==> config.mk <==
export PLATFORM = asap7
export DESIGN_NAME = adder_share_arb
export DESIGN_NICKNAME = d
export VERILOG_FILES = /design/src/rtl/adder_share_arb.sv
export SDC_FILE = /design/constraint.sdc
export NUM_CORES = 1
export LEC_CHECK = 0
export BUFFER_PORTS_ARGS = -buffer_cell BUFx2_ASAP7_75t_R
export CORE_ASPECT_RATIO = 1.2
export CORE_MARGIN = 1
export CORE_UTILIZATION = 30
export CORNER = WC
export DETAILED_ROUTE_END_ITERATION = 10
export GPL_ROUTABILITY_DRIVEN = 0
export PLACE_DENSITY_LB_ADDON = 0.1
export SETUP_SLACK_MARGIN = 50.0
export SYNTH_ARGS = -nofsm -noshare
export SYNTH_HDL_FRONTEND = slang
export SYNTH_SLANG_ARGS = --single-unit
==> constraint.sdc <==
# times in ps, capacitances in fF
create_clock -name clk -period 2740 [get_ports clk]
set_clock_uncertainty 20 [all_clocks]
set_input_delay 274 -clock clk [delete_from_list [all_inputs] [get_ports clk]]
set_output_delay 274 -clock clk [all_outputs]
set_load 0.5 [all_outputs]
==> src/rtl/adder_share_arb.sv <==
// Round-robin arbiter sharing one 8-bit flag-generating adder among NREQ requesters.
// Optional statistics counters (op_cnt, carry_cnt) are built when ADDER_ARB_STATS_EN is defined.
module adder_share_arb #(
    parameter int NREQ = 4,
    parameter int IDW  = $clog2(NREQ)
) (
    input  logic                clk,
    input  logic                rst,
    input  logic [NREQ-1:0]     req,
    input  logic [8*NREQ-1:0]   a_in,
    input  logic [8*NREQ-1:0]   b_in,
    output logic [NREQ-1:0]     gnt,
    output logic                res_valid,
    input  logic                res_ready,
    output logic [IDW-1:0]      res_id,
    output logic [7:0]          res_sum,
    output logic [4:0]          res_flags
`ifdef ADDER_ARB_STATS_EN
    ,
    output logic [15:0]         op_cnt,
    output logic [15:0]         carry_cnt
`endif
);

    typedef enum logic {
        IDLE,
        HOLD
    } state_t;

    state_t         state;
    state_t         state_next;
    logic [IDW-1:0] ptr;
    logic [IDW-1:0] ptr_next;
    logic [IDW-1:0] win;
    logic [IDW:0]   cand;
    logic           found;
    logic           grant;
    logic           accept;
    logic [7:0]     a_sel;
    logic [7:0]     b_sel;
    logic [8:0]     sum9;
    logic [4:0]     nib;
    logic [4:0]     flags;

    // Scan req upward from ptr with wraparound; the first set bit wins.
    always_comb begin
        found = 1'b0;
        win   = '0;
        cand  = '0;
        for (int k = 0; k < NREQ; k++) begin
            cand = {1'b0, ptr} + (IDW+1)'(k);
            if (cand >= (IDW+1)'(NREQ)) begin
                cand = cand - (IDW+1)'(NREQ);
            end
            if (!found && req[cand[IDW-1:0]]) begin
                found = 1'b1;
                win   = cand[IDW-1:0];
            end
        end
    end

    always_comb begin
        a_sel    = a_in[{win, 3'b000} +: 8];
        b_sel    = b_in[{win, 3'b000} +: 8];
        sum9     = {1'b0, a_sel} + {1'b0, b_sel};
        nib      = {1'b0, a_sel[3:0]} + {1'b0, b_sel[3:0]};
        flags[4] = sum9[8];
        flags[3] = ~sum9[0];
        flags[2] = nib[4];
        flags[1] = ^sum9[7:0];
        flags[0] = (sum9[7:0] == 8'h00);
        ptr_next = (win == IDW'(NREQ-1)) ? '0 : win + 1'b1;
    end

    always_comb begin
        state_next = state;
        grant      = 1'b0;
        accept     = 1'b0;
        case (state)
            IDLE: begin
                if (found) begin
                    grant      = 1'b1;
                    state_next = HOLD;
                end
            end
            HOLD: begin
                if (res_valid && res_ready) begin
                    accept     = 1'b1;
                    state_next = IDLE;
                end
            end
            default: state_next = IDLE;
        endcase
    end

    always_ff @(posedge clk) begin
        if (rst) begin
            state <= IDLE;
        end else begin
            state <= state_next;
        end
    end

    // Result register is only written on a grant, so it stays frozen throughout HOLD.
    always_ff @(posedge clk) begin
        if (rst) begin
            gnt       <= '0;
            res_valid <= 1'b0;
            res_id    <= '0;
            res_sum   <= 8'h00;
            res_flags <= 5'b00000;
            ptr       <= '0;
        end else begin
            gnt <= '0;
            if (grant) begin
                gnt[win]  <= 1'b1;
                res_valid <= 1'b1;
                res_id    <= win;
                res_sum   <= sum9[7:0];
                res_flags <= flags;
                ptr       <= ptr_next;
            end else if (accept) begin
                res_valid <= 1'b0;
            end
        end
    end

`ifdef ADDER_ARB_STATS_EN
    always_ff @(posedge clk) begin
        if (rst) begin
            op_cnt    <= 16'h0000;
            carry_cnt <= 16'h0000;
        end else if (accept) begin
            op_cnt <= op_cnt + 16'h0001;
            if (res_flags[4]) begin
                carry_cnt <= carry_cnt + 16'h0001;
            end
        end
    end
`endif

endmodule
==> results by group, run 1 <==
STA
  – Setup TNS Final: 0 ps
  – Rel. slew slack: 0.194
  – Hold Vio Cnt, Final: 0
  – RSZ-0062 raised after global routing: false
  – Final slew viol count: 0
  – Final setup vio count: 0
  – Tmin final: 1361 ps
  – Final worst path period share: 0.497
  – F_max: 735 MHz
  – Final WS setup: 1379 ps
  – Slew @ Worst Pin: 258 ps

Logic synthesis
  – Number of synthesis warnings: 1
  – Syn_nets: 383
  – Async set-reset flop share out of synthesis: 0
  – Syn Area/Cell: 0.120 um^2
  – Seq/Total Area, Yosys: 0.180
  – Top_reg_cell synth: DFFHQNx1
  – Mapped Area: 37.2 um^2
  – Count of different cell masters after synthesis: 35
  – Mapped Cells: 310
  – Synthesis-stage register bit count: 23

Routing
  – DRC Markers: 0
  – Routed len/inst: 1.87 um
  – Routed vias: 3063
  – M3 WL: 399 um
  – M4 wire length: 67 um
  – Final WL: 864 um
  – Initial drt markers: 69
  – Post-DRT Antenna Nets: 0
  – Number of detailed-route iterations in the first pass: 4
  – Via density: 6.63
  – Routed M2 length: 349 um

Worst setup path
  – CP Class: input port to flip-flop
  – CP startpoint: req[3]
  – Crit-path max FO: 42
  – Data required, critical path: 2777 ps
  – WP data arrival: 1398 ps
  – FF-to-FF Start: ptr[1]$_SDFFE_PP0P_
  – CP Launch Type: input port
  – R2r worst-path depth: 19
  – CP Capture Type: flip-flop

Placement
  – Placed wire-length estimate: 729 um
  – I/O Buffers: 90
  – Pre-CTS setup slack: 1293 ps

Pwr
  – P per Cell Area: 1420 nW/um^2
  – Lkg Pwr: 461 nW
  – Total power: 0.0000629 W
  – Peak supply drop: 0.000657 V

Floorplanning
  – Overall die height: 14.2 um
  – Initial core utilization: 0.310
  – Num ports: 91
  – DIE WIDTH: 12.2 um
  – Cell Rows: 44
  – Die ar.: 173 um^2
  – Core footprint: 120 um^2

CTS
  – Clock Tree Buf Depth: 2
  – Clock-pin transition on the worst setup and hold timing paths: 41 ps
  – CTS buffer count: 3
  – CTS tree: done
  – Later-pin clock latency in the skew report: 78 ps
  – Cts repair resizes: 0
  – Clock Root Buffer: BUFx4
  – H-tree depth: 1
  – Clk sinks: 23
  – # hold bufs at CTS: 0
  – Post-CTS setup buffers: 0

Cells and area
  – Layout net count: 448
  – Share of cells above drive strength 1: 0.561
  – Area grow syn2layout: 19.4%
  – Antenna cells: 0

Hold path
  – Hold Path Stages: 2
  – Worst hold-check path type: flip-flop to flip-flop
  – Hold_sp: res_sum[7]$_SDFFE_PP0P_

Flow run
  – Max_cap viols: 0

Global route
  – Global route overflow: 0
  – First-pass GRT wire length: 1390 um
  – Tot GR Track Use: 0.0611
  – Largest net degree at the start of global routing: 43
  – Vias in the first global route: 3016

Status
  – Outcome: completed
[cell usage after synthesis (9+ instances only)]
| library cell | count | area [um^2] |
|---|---|---|
| AND2x2 | 30 | 2.62 |
| OR3x1 | 12 | 1.05 |
| BUFx2 | 23 | 1.68 |
| DFFHQNx1 | 23 | 6.71 |
| OA21x2 | 19 | 1.94 |
| OAI21x1 | 9 | 1.05 |
| AOI21x1 | 10 | 1.17 |
| AO211x2 | 10 | 2.33 |
| INVx1 | 30 | 1.31 |
| AO21x1 | 32 | 2.80 |
| OA211x2 | 35 | 4.08 |
[cell families (layout without fill, tap and decap cells)]
| logic type | Yosys count | count (layout) | synth area share |
|---|---|---|---|
| buffers and inverters | 64 | 128 | 0.114 |
| AO/OA/AOI/OAI | 142 | 142 | 0.474 |
| AND/OR/NAND/NOR | 66 | 66 | 0.167 |
| XOR/XNOR | 10 | 10 | 0.0435 |
| flip-flops | 23 | 23 | 0.180 |
| adder cells (fa/ha/maj) | 5 | 5 | 0.0216 |
[area by class of cell]
| type | count | area, um^2 |
|---|---|---|
| Clock buffer | 4 | 0.744 |
| Fill cell | 670 | 75.6 |
| Inverter | 31 | 1.37 |
| Multi-Input combinational cell | 223 | 26.2 |
| Sequential cell | 23 | 6.71 |
| Tap cell | 88 | 2.57 |
| Timing Repair Buffer | 93 | 6.78 |
[report_power, final]
part | switching [W] | internal, W
sequential | 0.000000636 | 0.0000105
clock | 0.00000252 | 0.00000441
combinational | 0.0000217 | 0.0000228
total | 0.0000248 | 0.0000376
[registers in the layout (all words and copies together) (netlist names)]
signal,flops
res_sum,8
res_flags,5
gnt,4
ptr,2
res_id,2
res_valid,1
state,1
[final timing paths]
path | endpoint | slack, ps
setup / recovery | res_flags[1]$_SDFFE_PP0P_ | 1379
hold / removal | res_sum[7]$_SDFFE_PP0P_ | 83
setup reg to reg | res_flags[1]$_SDFFE_PP0P_ | 1483
hold reg to reg | res_sum[7]$_SDFFE_PP0P_ | 83
[per-layer routing]
metal / vias up / track usage / share of wire
M1: 1253 / - / -
M2: 1604 / 0.130 / 0.40
M3: 165 / 0.122 / 0.46
M4: 41 / 0.0195 / 0.078
M5: 0 / 0.0259 / 0.056
M6: 0 / 0 / 0
M7: - / 0 / 0
[through the flow]
step	hold WS, ps	cells	cell area, um^2	utilization
6_report	82.9	462	44.4	0.370
5_1_grt	89.0	462	44.4	0.370
4_1_cts	84.1	462	44.4	0.370
3_5_place_dp	84.0	458	43.6	0.364
3_3_place_gp	86.1	458	43.6	0.364
2_1_floorplan	74.8	310	37.2	-
[worst max-delay path, cell delays in order]
cell and delay, ps:
BUFx2 29, INVx1 17, AO22x1 95, OAI21x1 35, BUFx2 135, AOI211x1 80, AOI21x1 54, AO32x1 75
OA21x2 49, OR3x1 28, MAJx2 38, MAJx2 38, FAx1 122, XOR2x2 73, NAND3x1 34, AND4x1 56
OA211x2 53, OR3x1 28, AO22x1 32, AND3x2 40
[cells in the final DEF, fill, tap and decap left out, types with 2 or more instances in the layout]
cell type / instances
AND2x2: 30
AO31x2: 2
OA211x2: 35
AOI211x1: 8
AO22x1: 4
BUFx4: 3
AO32x1: 2
NAND2x1: 7
BUFx2: 93
AO211x2: 10
OAI21x1: 9
MAJx2: 3
OA21x2: 19
AND4x1: 4
OA22x2: 2
INVx1: 30
NAND3x1: 3
OR3x1: 12
AOI21x1: 10
AO21x1: 32
FAx1: 2
DFFHQNx1: 23
OR4x1: 7
XOR2x2: 4
XNOR2x2: 5
AO221x1: 8
(Power assumes the default switching activity.)
==> run 2, diff against run 1 <==
==> constraint.sdc (replaced) <==
# times in ps, capacitances in fF
create_clock -name clk -period 1120 [get_ports clk]
set_clock_uncertainty 20 [all_clocks]
set_input_delay 112 -clock clk [delete_from_list [all_inputs] [get_ports clk]]
set_output_delay 112 -clock clk [all_outputs]
set_load 0.5 [all_outputs]
==> run 2 against run 1 <==
First-iteration DRC count is 8.7% lower. Sequential power is 140% higher. Critical endpoint unchanged. Critical path type is now flip-flop to flip-flop. Largest power group unchanged. Register-to-register slack worse by 1400 ps. Setup slack worse by 1300 ps.
==> results by group, run 2 (synthesis results as in run 1) <==
Global route
  – Vias in the first global route: 3004 (-0.40%)
  – Global route overflow: 0 (unchanged)
  – First-pass GRT wire length: 1430 um (+3.5%)
  – Tot GR Track Use: 0.0644 (+0.00322)
  – Largest net degree at the start of global routing: 24 (-44%)

Cells and area
  – # fillers: 672 (+0.30%)
  – Largest Register: res_sum
  – Layout net count: 478 (+6.7%)
  – Share of cells above drive strength 1: 0.601 (+0.0400)
  – Area grow syn2layout: 26.5%
  – Antenna cells: 0 (unchanged)
  – Max reg flops: 8 (unchanged)
  – Most common cell after layout, fill and taps aside: BUFx2
  – Regs by FF count: res_sum (8), res_flags (5), gnt (4)
  – Leading cell types in the layout, fill and taps excluded: BUFx2, OA211x2, AO21x1, INVx1, AND2x2
  – Post-Layout Cell Count: 492 (+6.5%)

Routing
  – Routed vias: 3213 (+4.9%)
  – Routed M2 length: 362 um (+3.7%)
  – M4 wire length: 75 um (+12%)
  – Initial drt markers: 63 (-8.7%)
  – Via density: 6.53 (-1.5%)
  – Routed len/inst: 1.93 um (+3.1%)
  – Post-DRT Antenna Nets: 0 (unchanged)
  – Number of detailed-route iterations in the first pass: 3 (-1)
  – DRC Markers: 0 (unchanged)
  – M3 WL: 461 um (+16%)
  – Final WL: 949 um (+9.8%)

Placement
  – I/O Buffers: 90 (unchanged)
  – Placed cells: 466 (+1.7%)
  – Pre-CTS setup slack: 12.1 ps (-1280 ps)
  – Placed wire-length estimate: 756 um (+3.7%)

STA
  – Rel. slew slack: 0.481 (+0.287)
  – Final setup vio count: 0 (unchanged)
  – Hold Vio Cnt, Final: 0 (unchanged)
  – Tmin final: 1041 ps
  – Setup TNS Final: 0 ps (unchanged)
  – Final slew viol count: 0 (unchanged)
  – RSZ-0062 raised after global routing: true
  – Slew @ Worst Pin: 166 ps (-91.8 ps)
  – Final WS setup: 78.6 ps (-1301 ps)
  – Hold Slack: 40.5 ps (-42.4 ps)
  – Final worst path period share: 0.930
  – F_max: 960 MHz

Floorplanning
  – DIE WIDTH: 12.2 um (unchanged)
  – Core footprint: 120 um^2 (unchanged)
  – Overall die height: 14.2 um (unchanged)
  – Die ar.: 173 um^2 (unchanged)
  – Cell Rows: 44 (unchanged)
  – Num ports: 91 (unchanged)
  – Initial core utilization: 0.310 (unchanged)

Status
  – Outcome: completed

Pwr
  – Pint: 0.0000943 W (+150%)
  – Clock Power Share: 0.080 (-0.030)
  – Total power: 0.000158 W (+150%)
  – Flop pwr share: 0.171 (-0.007)
  – Comb pwr share: 0.748 (+0.036)
  – P per Cell Area: 3360 nW/um^2 (+140%)
  – Peak supply drop: 0.00133 V (+100%)
  – Sw power: 0.0000630 W (+150%)
  – Lkg Pwr: 504 nW (+9.3%)
  – Switching part of the total power: 0.399 (+0.00482)

CTS
  – Clk sinks: 23 (unchanged)
  – # hold bufs at CTS: 0 (unchanged)
  – Clock-pin transition on the worst setup and hold timing paths: 40 ps (about the same)
  – Later-pin clock latency in the skew report: 78 ps (about the same)
  – H-tree depth: 1 (unchanged)
  – CTS tree: done
  – CTS buffer count: 3 (unchanged)
  – Clock Root Buffer: BUFx4
  – Clock Tree Buf Depth: 2 (unchanged)

Worst setup path
  – Buffer and inverter count on the worst path: 1 (-2)
  – CP Class: flip-flop to flip-flop
  – Crit path cell chain: OAI21x1, AO221x2, BUFx6f, OA211x2, AO211x2, AND2x2, OA211x2, OA21x2, OR3x1, MAJx2, MAJx2, FAx1, XOR2x2, AO21x1, AND4x1, OA211x2, OR3x1, AO22x1, AND3x2
  – Data required, critical path: 1158 ps (-1620 ps)
  – Max incr delay on CP: 99 ps (-36 ps)
  – Critical Path Sink: res_flags[1]$_SDFFE_PP0P_
  – CP delay by family, top: compound AO/OA/AOI/OAI gates
  – CP Capture Type: flip-flop
  – CP Launch Type: flip-flop
  – Setup slack, reg-to-reg: 79 ps (-1405 ps)
  – R2r worst-path depth: 19 (unchanged)
  – WP data arrival: 1079 ps (-319 ps)
  – CP startpoint: ptr[1]$_SDFFE_PP0P_
  – Crit-path max FO: 8 (-81%)
  – Critical Path Most Common Cell: OA211x2
  – FF-to-FF Start: ptr[1]$_SDFFE_PP0P_
  – Critical path depth: 19 (-5.0%)
  – Critical R2R Capture: res_flags[1]$_SDFFE_PP0P_
  – CP max-delay cell: DFFHQNx1

Flow run
  – Max_cap viols: 0 (unchanged)

Hold path
  – Worst hold-check path type: input port to flip-flop
run 2: area by class of cell:
| cell class | instances | area, um^2 | area share |
|---|---|---|---|
| inverter | 31 | 1.37 | 0.0291 |
| clock buffer | 4 | 0.510 | 0.0109 |
| multi-input combinational | 224 | 26.4 | 0.562 |
| tap | 88 | 2.57 | 0.0546 |
| timing repair buffer | 122 | 9.46 | 0.201 |
| sequential | 23 | 6.71 | 0.143 |
run 2: worst register-to-register path: cells and delay by family, from the launching register on:
family	cells	stage delay, ps
buf+inv	1	40
simple gates	5	199
fa+ha+maj	3	170
compound gates	9	424
xor+xnor	1	69
flops	1	99
run 2: worst min path at each step:
stage | start | to | slack [ps] | cells past startpoint
2_1_floorplan | res_sum[7]$_SDFFE_PP0P_ | res_sum[7]$_SDFFE_PP0P_ | 75 | 2
3_3_place_gp | res_sum[7]$_SDFFE_PP0P_ | res_sum[7]$_SDFFE_PP0P_ | 78 | 2
3_5_place_dp | res_sum[7]$_SDFFE_PP0P_ | res_sum[7]$_SDFFE_PP0P_ | 79 | 2
4_1_cts | rst | state$_SDFF_PP0_ | 39 | 2
5_1_grt | rst | state$_SDFF_PP0_ | 37 | 2
6_report | rst | state$_SDFF_PP0_ | 40 | 2
run 2: per-stage QoR:
stage          utilization  cell area (um^2)
2_1_floorplan            -              37.2
3_3_place_gp         0.369              44.3
3_5_place_dp         0.369              44.3
4_1_cts              0.373              44.8
5_1_grt              0.392              47.0
6_report             0.392              47.0
run 2: timing repair:
item,in CTS,in global routing
gates resized for setup,1,16
endpoints found under the setup margin,1,1
setup buffers,0,19
pin swaps,1,13
gates cloned,0,3
run 2: metal layers:
| metal | vias up | part of all wire | global-route usage |
|---|---|---|---|
| M1 | 1315 | - | - |
| M2 | 1688 | 0.38 | 0.134 |
| M3 | 168 | 0.49 | 0.129 |
| M4 | 42 | 0.079 | 0.0230 |
| M5 | 0 | 0.052 | 0.0281 |
| M6 | 0 | 0 | 0 |
| M7 | - | 0 | 0 |
run 2: power groups by stage:
stage	combinational [W]	clock (W)	sequential (W)
global route	0.000125	0.0000135	0.0000273
CTS	0.000112	0.0000129	0.0000271
finish	0.000118	0.0000127	0.0000271
detailed placement	0.000112	0	0.0000279
global placement	0.000112	0	0.0000279
floorplan	0.0000985	0	0.0000279
==> run 3, diff against run 2 <==
--- a/config.mk
+++ b/config.mk
@@ -5,12 +5,13 @@
 export SDC_FILE = /design/constraint.sdc
 export NUM_CORES = 1
 export LEC_CHECK = 0
-export BUFFER_PORTS_ARGS = -buffer_cell BUFx2_ASAP7_75t_R
+export ABC_CLOCK_PERIOD_IN_PS = 1120
 export CORE_ASPECT_RATIO = 1.2
 export CORE_MARGIN = 1
 export CORE_UTILIZATION = 30
 export CORNER = WC
 export DETAILED_ROUTE_END_ITERATION = 10
+export DONT_BUFFER_PORTS = 1
 export GPL_ROUTABILITY_DRIVEN = 0
 export PLACE_DENSITY_LB_ADDON = 0.1
 export SETUP_SLACK_MARGIN = 50.0
==> constraint.sdc (replaced) <==
# times in ps, capacitances in fF
create_clock -name clk -period 1120 [get_ports clk]
set_clock_uncertainty 20 [all_clocks]
set_input_delay 56 -clock clk [delete_from_list [all_inputs] [get_ports clk]]
set_output_delay 56 -clock clk [all_outputs]
set_load 0.5 [all_outputs]
==> run 3 against run 2 <==
Sequential share of layout area is 1.6 points higher. Utilization is 4.0 points lower. Register-to-register slack lost 3 ps. Fmax down 0.25%. Cell count fell by 14%. Routed wire length is the same. Setup slack lost 2.6 ps. Non-clock buffer count fell by 68. Clock power is 17% lower. Critical path depth fell by 1. Flip-flop and latch count unchanged. Largest cell class unchanged. Largest power group unchanged. Highest routed layer unchanged.
==> results by group, run 3 (synthesis results as in run 1) <==
Global route
  – Largest net degree at the start of global routing: 25 (+4.2%)
  – Global route overflow: 0 (unchanged)
  – Vias in the first global route: 2584 (-14%)
  – Tot GR Track Use: 0.0619 (-0.00248)
  – First-pass GRT wire length: 1360 um (-5.1%)

Routing
  – Final WL: 949 um (unchanged)
  – M4 wire length: 88 um (+17%)
  – M3 WL: 424 um (-8.0%)
  – Routed len/inst: 2.24 um (+16%)
  – Routed M2 length: 376 um (+3.9%)
  – Routed vias: 2945 (-8.3%)
  – Via density: 6.96 (+6.6%)
  – Initial drt markers: 57 (-9.5%)
  – Number of detailed-route iterations in the first pass: 3 (unchanged)
  – Post-DRT Antenna Nets: 0 (unchanged)
  – DRC Markers: 0 (unchanged)

STA
  – F_max: 958 MHz (-0.25%)
  – Setup TNS Final: 0 ps (unchanged)
  – Slew @ Worst Pin: 247 ps (+81.0 ps)
  – Final setup vio count: 0 (unchanged)
  – Final slew viol count: 0 (unchanged)
  – Final WS setup: 76.0 ps (-2.58 ps)
  – RSZ-0062 raised after global routing: true
  – Hold Vio Cnt, Final: 0 (unchanged)
  – Hold Slack: 3.67 ps (-36.8 ps)
  – Final worst path period share: 0.932 (+0.00231)
  – Rel. slew slack: 0.228 (-0.253)
  – Tmin final: 1044 ps (+2.58 ps)

Cells and area
  – Area grow syn2layout: 13.7%
  – Antenna cells: 0 (unchanged)
  – Largest Register: res_sum
  – Share of cells above drive strength 1: 0.522 (-0.0791)
  – Leading cell types in the layout, fill and taps excluded: BUFx2, OA211x2, AO21x1, INVx1, AND2x2
  – Layout net count: 409 (-14%)
  – Util after Layout: 0.352 (-0.0399)
  – Most common cell after layout, fill and taps aside: BUFx2
  – Max reg flops: 8 (unchanged)
  – Regs by FF count: res_sum (8), res_flags (5), gnt (4)
  – # fillers: 630 (-6.3%)

Floorplanning
  – Initial core utilization: 0.310 (unchanged)
  – Overall die height: 14.2 um (unchanged)
  – Core footprint: 120 um^2 (unchanged)
  – Cell Rows: 44 (unchanged)
  – DIE WIDTH: 12.2 um (unchanged)
  – Die ar.: 173 um^2 (unchanged)
  – Num ports: 91 (unchanged)

Pwr
  – Peak supply drop: 0.000941 V (-29%)
  – Sw power: 0.0000623 W (-1.2%)
  – Clock Power Share: 0.068 (-0.012)
  – Switching part of the total power: 0.405 (+0.00509)
  – Pint: 0.0000913 W (-3.2%)
  – Flop pwr share: 0.176 (+0.005)
  – Lkg Pwr: 442 nW (-12%)
  – P per Cell Area: 3650 nW/um^2 (+8.6%)
  – Comb pwr share: 0.756 (+0.008)

Flow run
  – Max_cap viols: 0 (unchanged)

CTS
  – CTS buffer count: 3 (unchanged)
  – Clock-pin transition on the worst setup and hold timing paths: 40 ps (about the same)
  – CTS tree: done
  – Later-pin clock latency in the skew report: 78 ps (about the same)
  – Clock Tree Buf Depth: 2 (unchanged)
  – Clock Root Buffer: BUFx4
  – Clk sinks: 23 (unchanged)
  – H-tree depth: 1 (unchanged)

Worst setup path
  – Data required, critical path: 1158 ps (about the same)
  – WP data arrival: 1082 ps (+3 ps)
  – Crit-path max FO: 7 (-1)
  – Crit path cell chain: AO221x2, BUFx6f, OA211x2, AO211x2, AND2x2, OA211x2, OA21x2, OR3x1, MAJx2, MAJx2, FAx1, XOR2x2, AO21x1, AND4x1, OA211x2, OR3x1, AO22x1, AND3x2
  – Max incr delay on CP: 107 ps (+8 ps)
  – Critical R2R Capture: res_flags[1]$_SDFFE_PP0P_
  – CP Launch Type: flip-flop
  – CP Capture Type: flip-flop
  – Setup slack, reg-to-reg: 76 ps (-3 ps)
  – R2r worst-path depth: 18 (-1)
  – FF-to-FF Start: ptr[0]$_SDFFE_PP0P_
  – Critical Path Most Common Cell: OA211x2
  – CP Class: flip-flop to flip-flop
  – CP startpoint: ptr[0]$_SDFFE_PP0P_
  – CP max-delay cell: DFFHQNx1

Hold path
  – Worst Hold End: res_valid$_SDFFE_PP0P_
  – Worst hold-check path type: input port to flip-flop
  – Hold Path Stages: 3 (+1)
  – Hold_sp: res_ready

Placement
  – I/O Buffers: 0 (-100%)
  – Pre-CTS setup slack: 42.0 ps (+29.9 ps)
  – Placed wire-length estimate: 729 um (-3.5%)

Status
  – Outcome: completed
==> run 3: how the worst max path moves through the flow <==
stage	slack [ps]	cells after the start	to
after floorplan	50	20	res_flags[1]$_SDFFE_PP0P_
after global placement	52	19	res_flags[1]$_SDFFE_PP0P_
after detailed placement	42	19	res_flags[1]$_SDFFE_PP0P_
after CTS	55	19	res_flags[1]$_SDFFE_PP0P_
after global routing	47	19	res_flags[1]$_SDFFE_PP0P_
final	76	18	res_flags[1]$_SDFFE_PP0P_
==> run 3: cell type report <==
type                    instances  area, um^2  area share
multi-input cells             223        26.3       0.622
flip-flops and latches         23        6.71       0.159
repair buffers                 54        4.94       0.117
well taps                      88        2.57      0.0608
inverters                      31        1.37      0.0324
clock buffers                   4       0.379     0.00897
==> run 3: critical path, delay by kind of cell, from the launching register on <==
family	cells	cell delay, ps
AOI/OAI and AO/OA	8	413
and+or+nand+nor	5	201
adders and majority gates	3	170
DFF	1	107
xor gates and xnor gates	1	71
buffers and inverters	1	38
==> run 3: metrics by stage <==
step           instance area, um^2  cells  total power (W)
4_1_cts                       38.5    384         0.000144
5_1_grt                       42.2    423         0.000161
6_report                      42.2    423         0.000154
2_1_floorplan                 37.2    310         0.000126
3_5_place_dp                  37.6    375         0.000133
3_3_place_gp                  37.6    375         0.000133
==> run 3: routing by layer <==
| metal | track usage | vias to the layer above | part of all wire |
|---|---|---|---|
| M7 | 0 | - | 0 |
| M6 | 0 | 0 | 0 |
| M5 | 0.0293 | 0 | 0.063 |
| M4 | 0.0285 | 43 | 0.093 |
| M3 | 0.113 | 140 | 0.45 |
| M2 | 0.134 | 1586 | 0.40 |
| M1 | - | 1176 | - |
==> run 3: repair_timing <==
| action | CTS | global route |
|---|---|---|
| hold endpoints to repair | 7 | 0 |
| setup buffers | 1 | 35 |
| cloned | 0 | 4 |
| hold buffers | 4 | 0 |
| resized for setup | 4 | 17 |
| pin swaps | 1 | 24 |
| endpoints found under the setup margin | 1 | 1 |
==> run 3: power groups by stage <==
stage	clock network, W	logic [W]	registers (W)
floorplan	0	0.0000986	0.0000279
global placement	0	0.000105	0.0000279
detailed placement	0	0.000105	0.0000279
CTS	0.0000106	0.000107	0.0000271
global route	0.0000112	0.000123	0.0000273
finish	0.0000105	0.000116	0.0000271
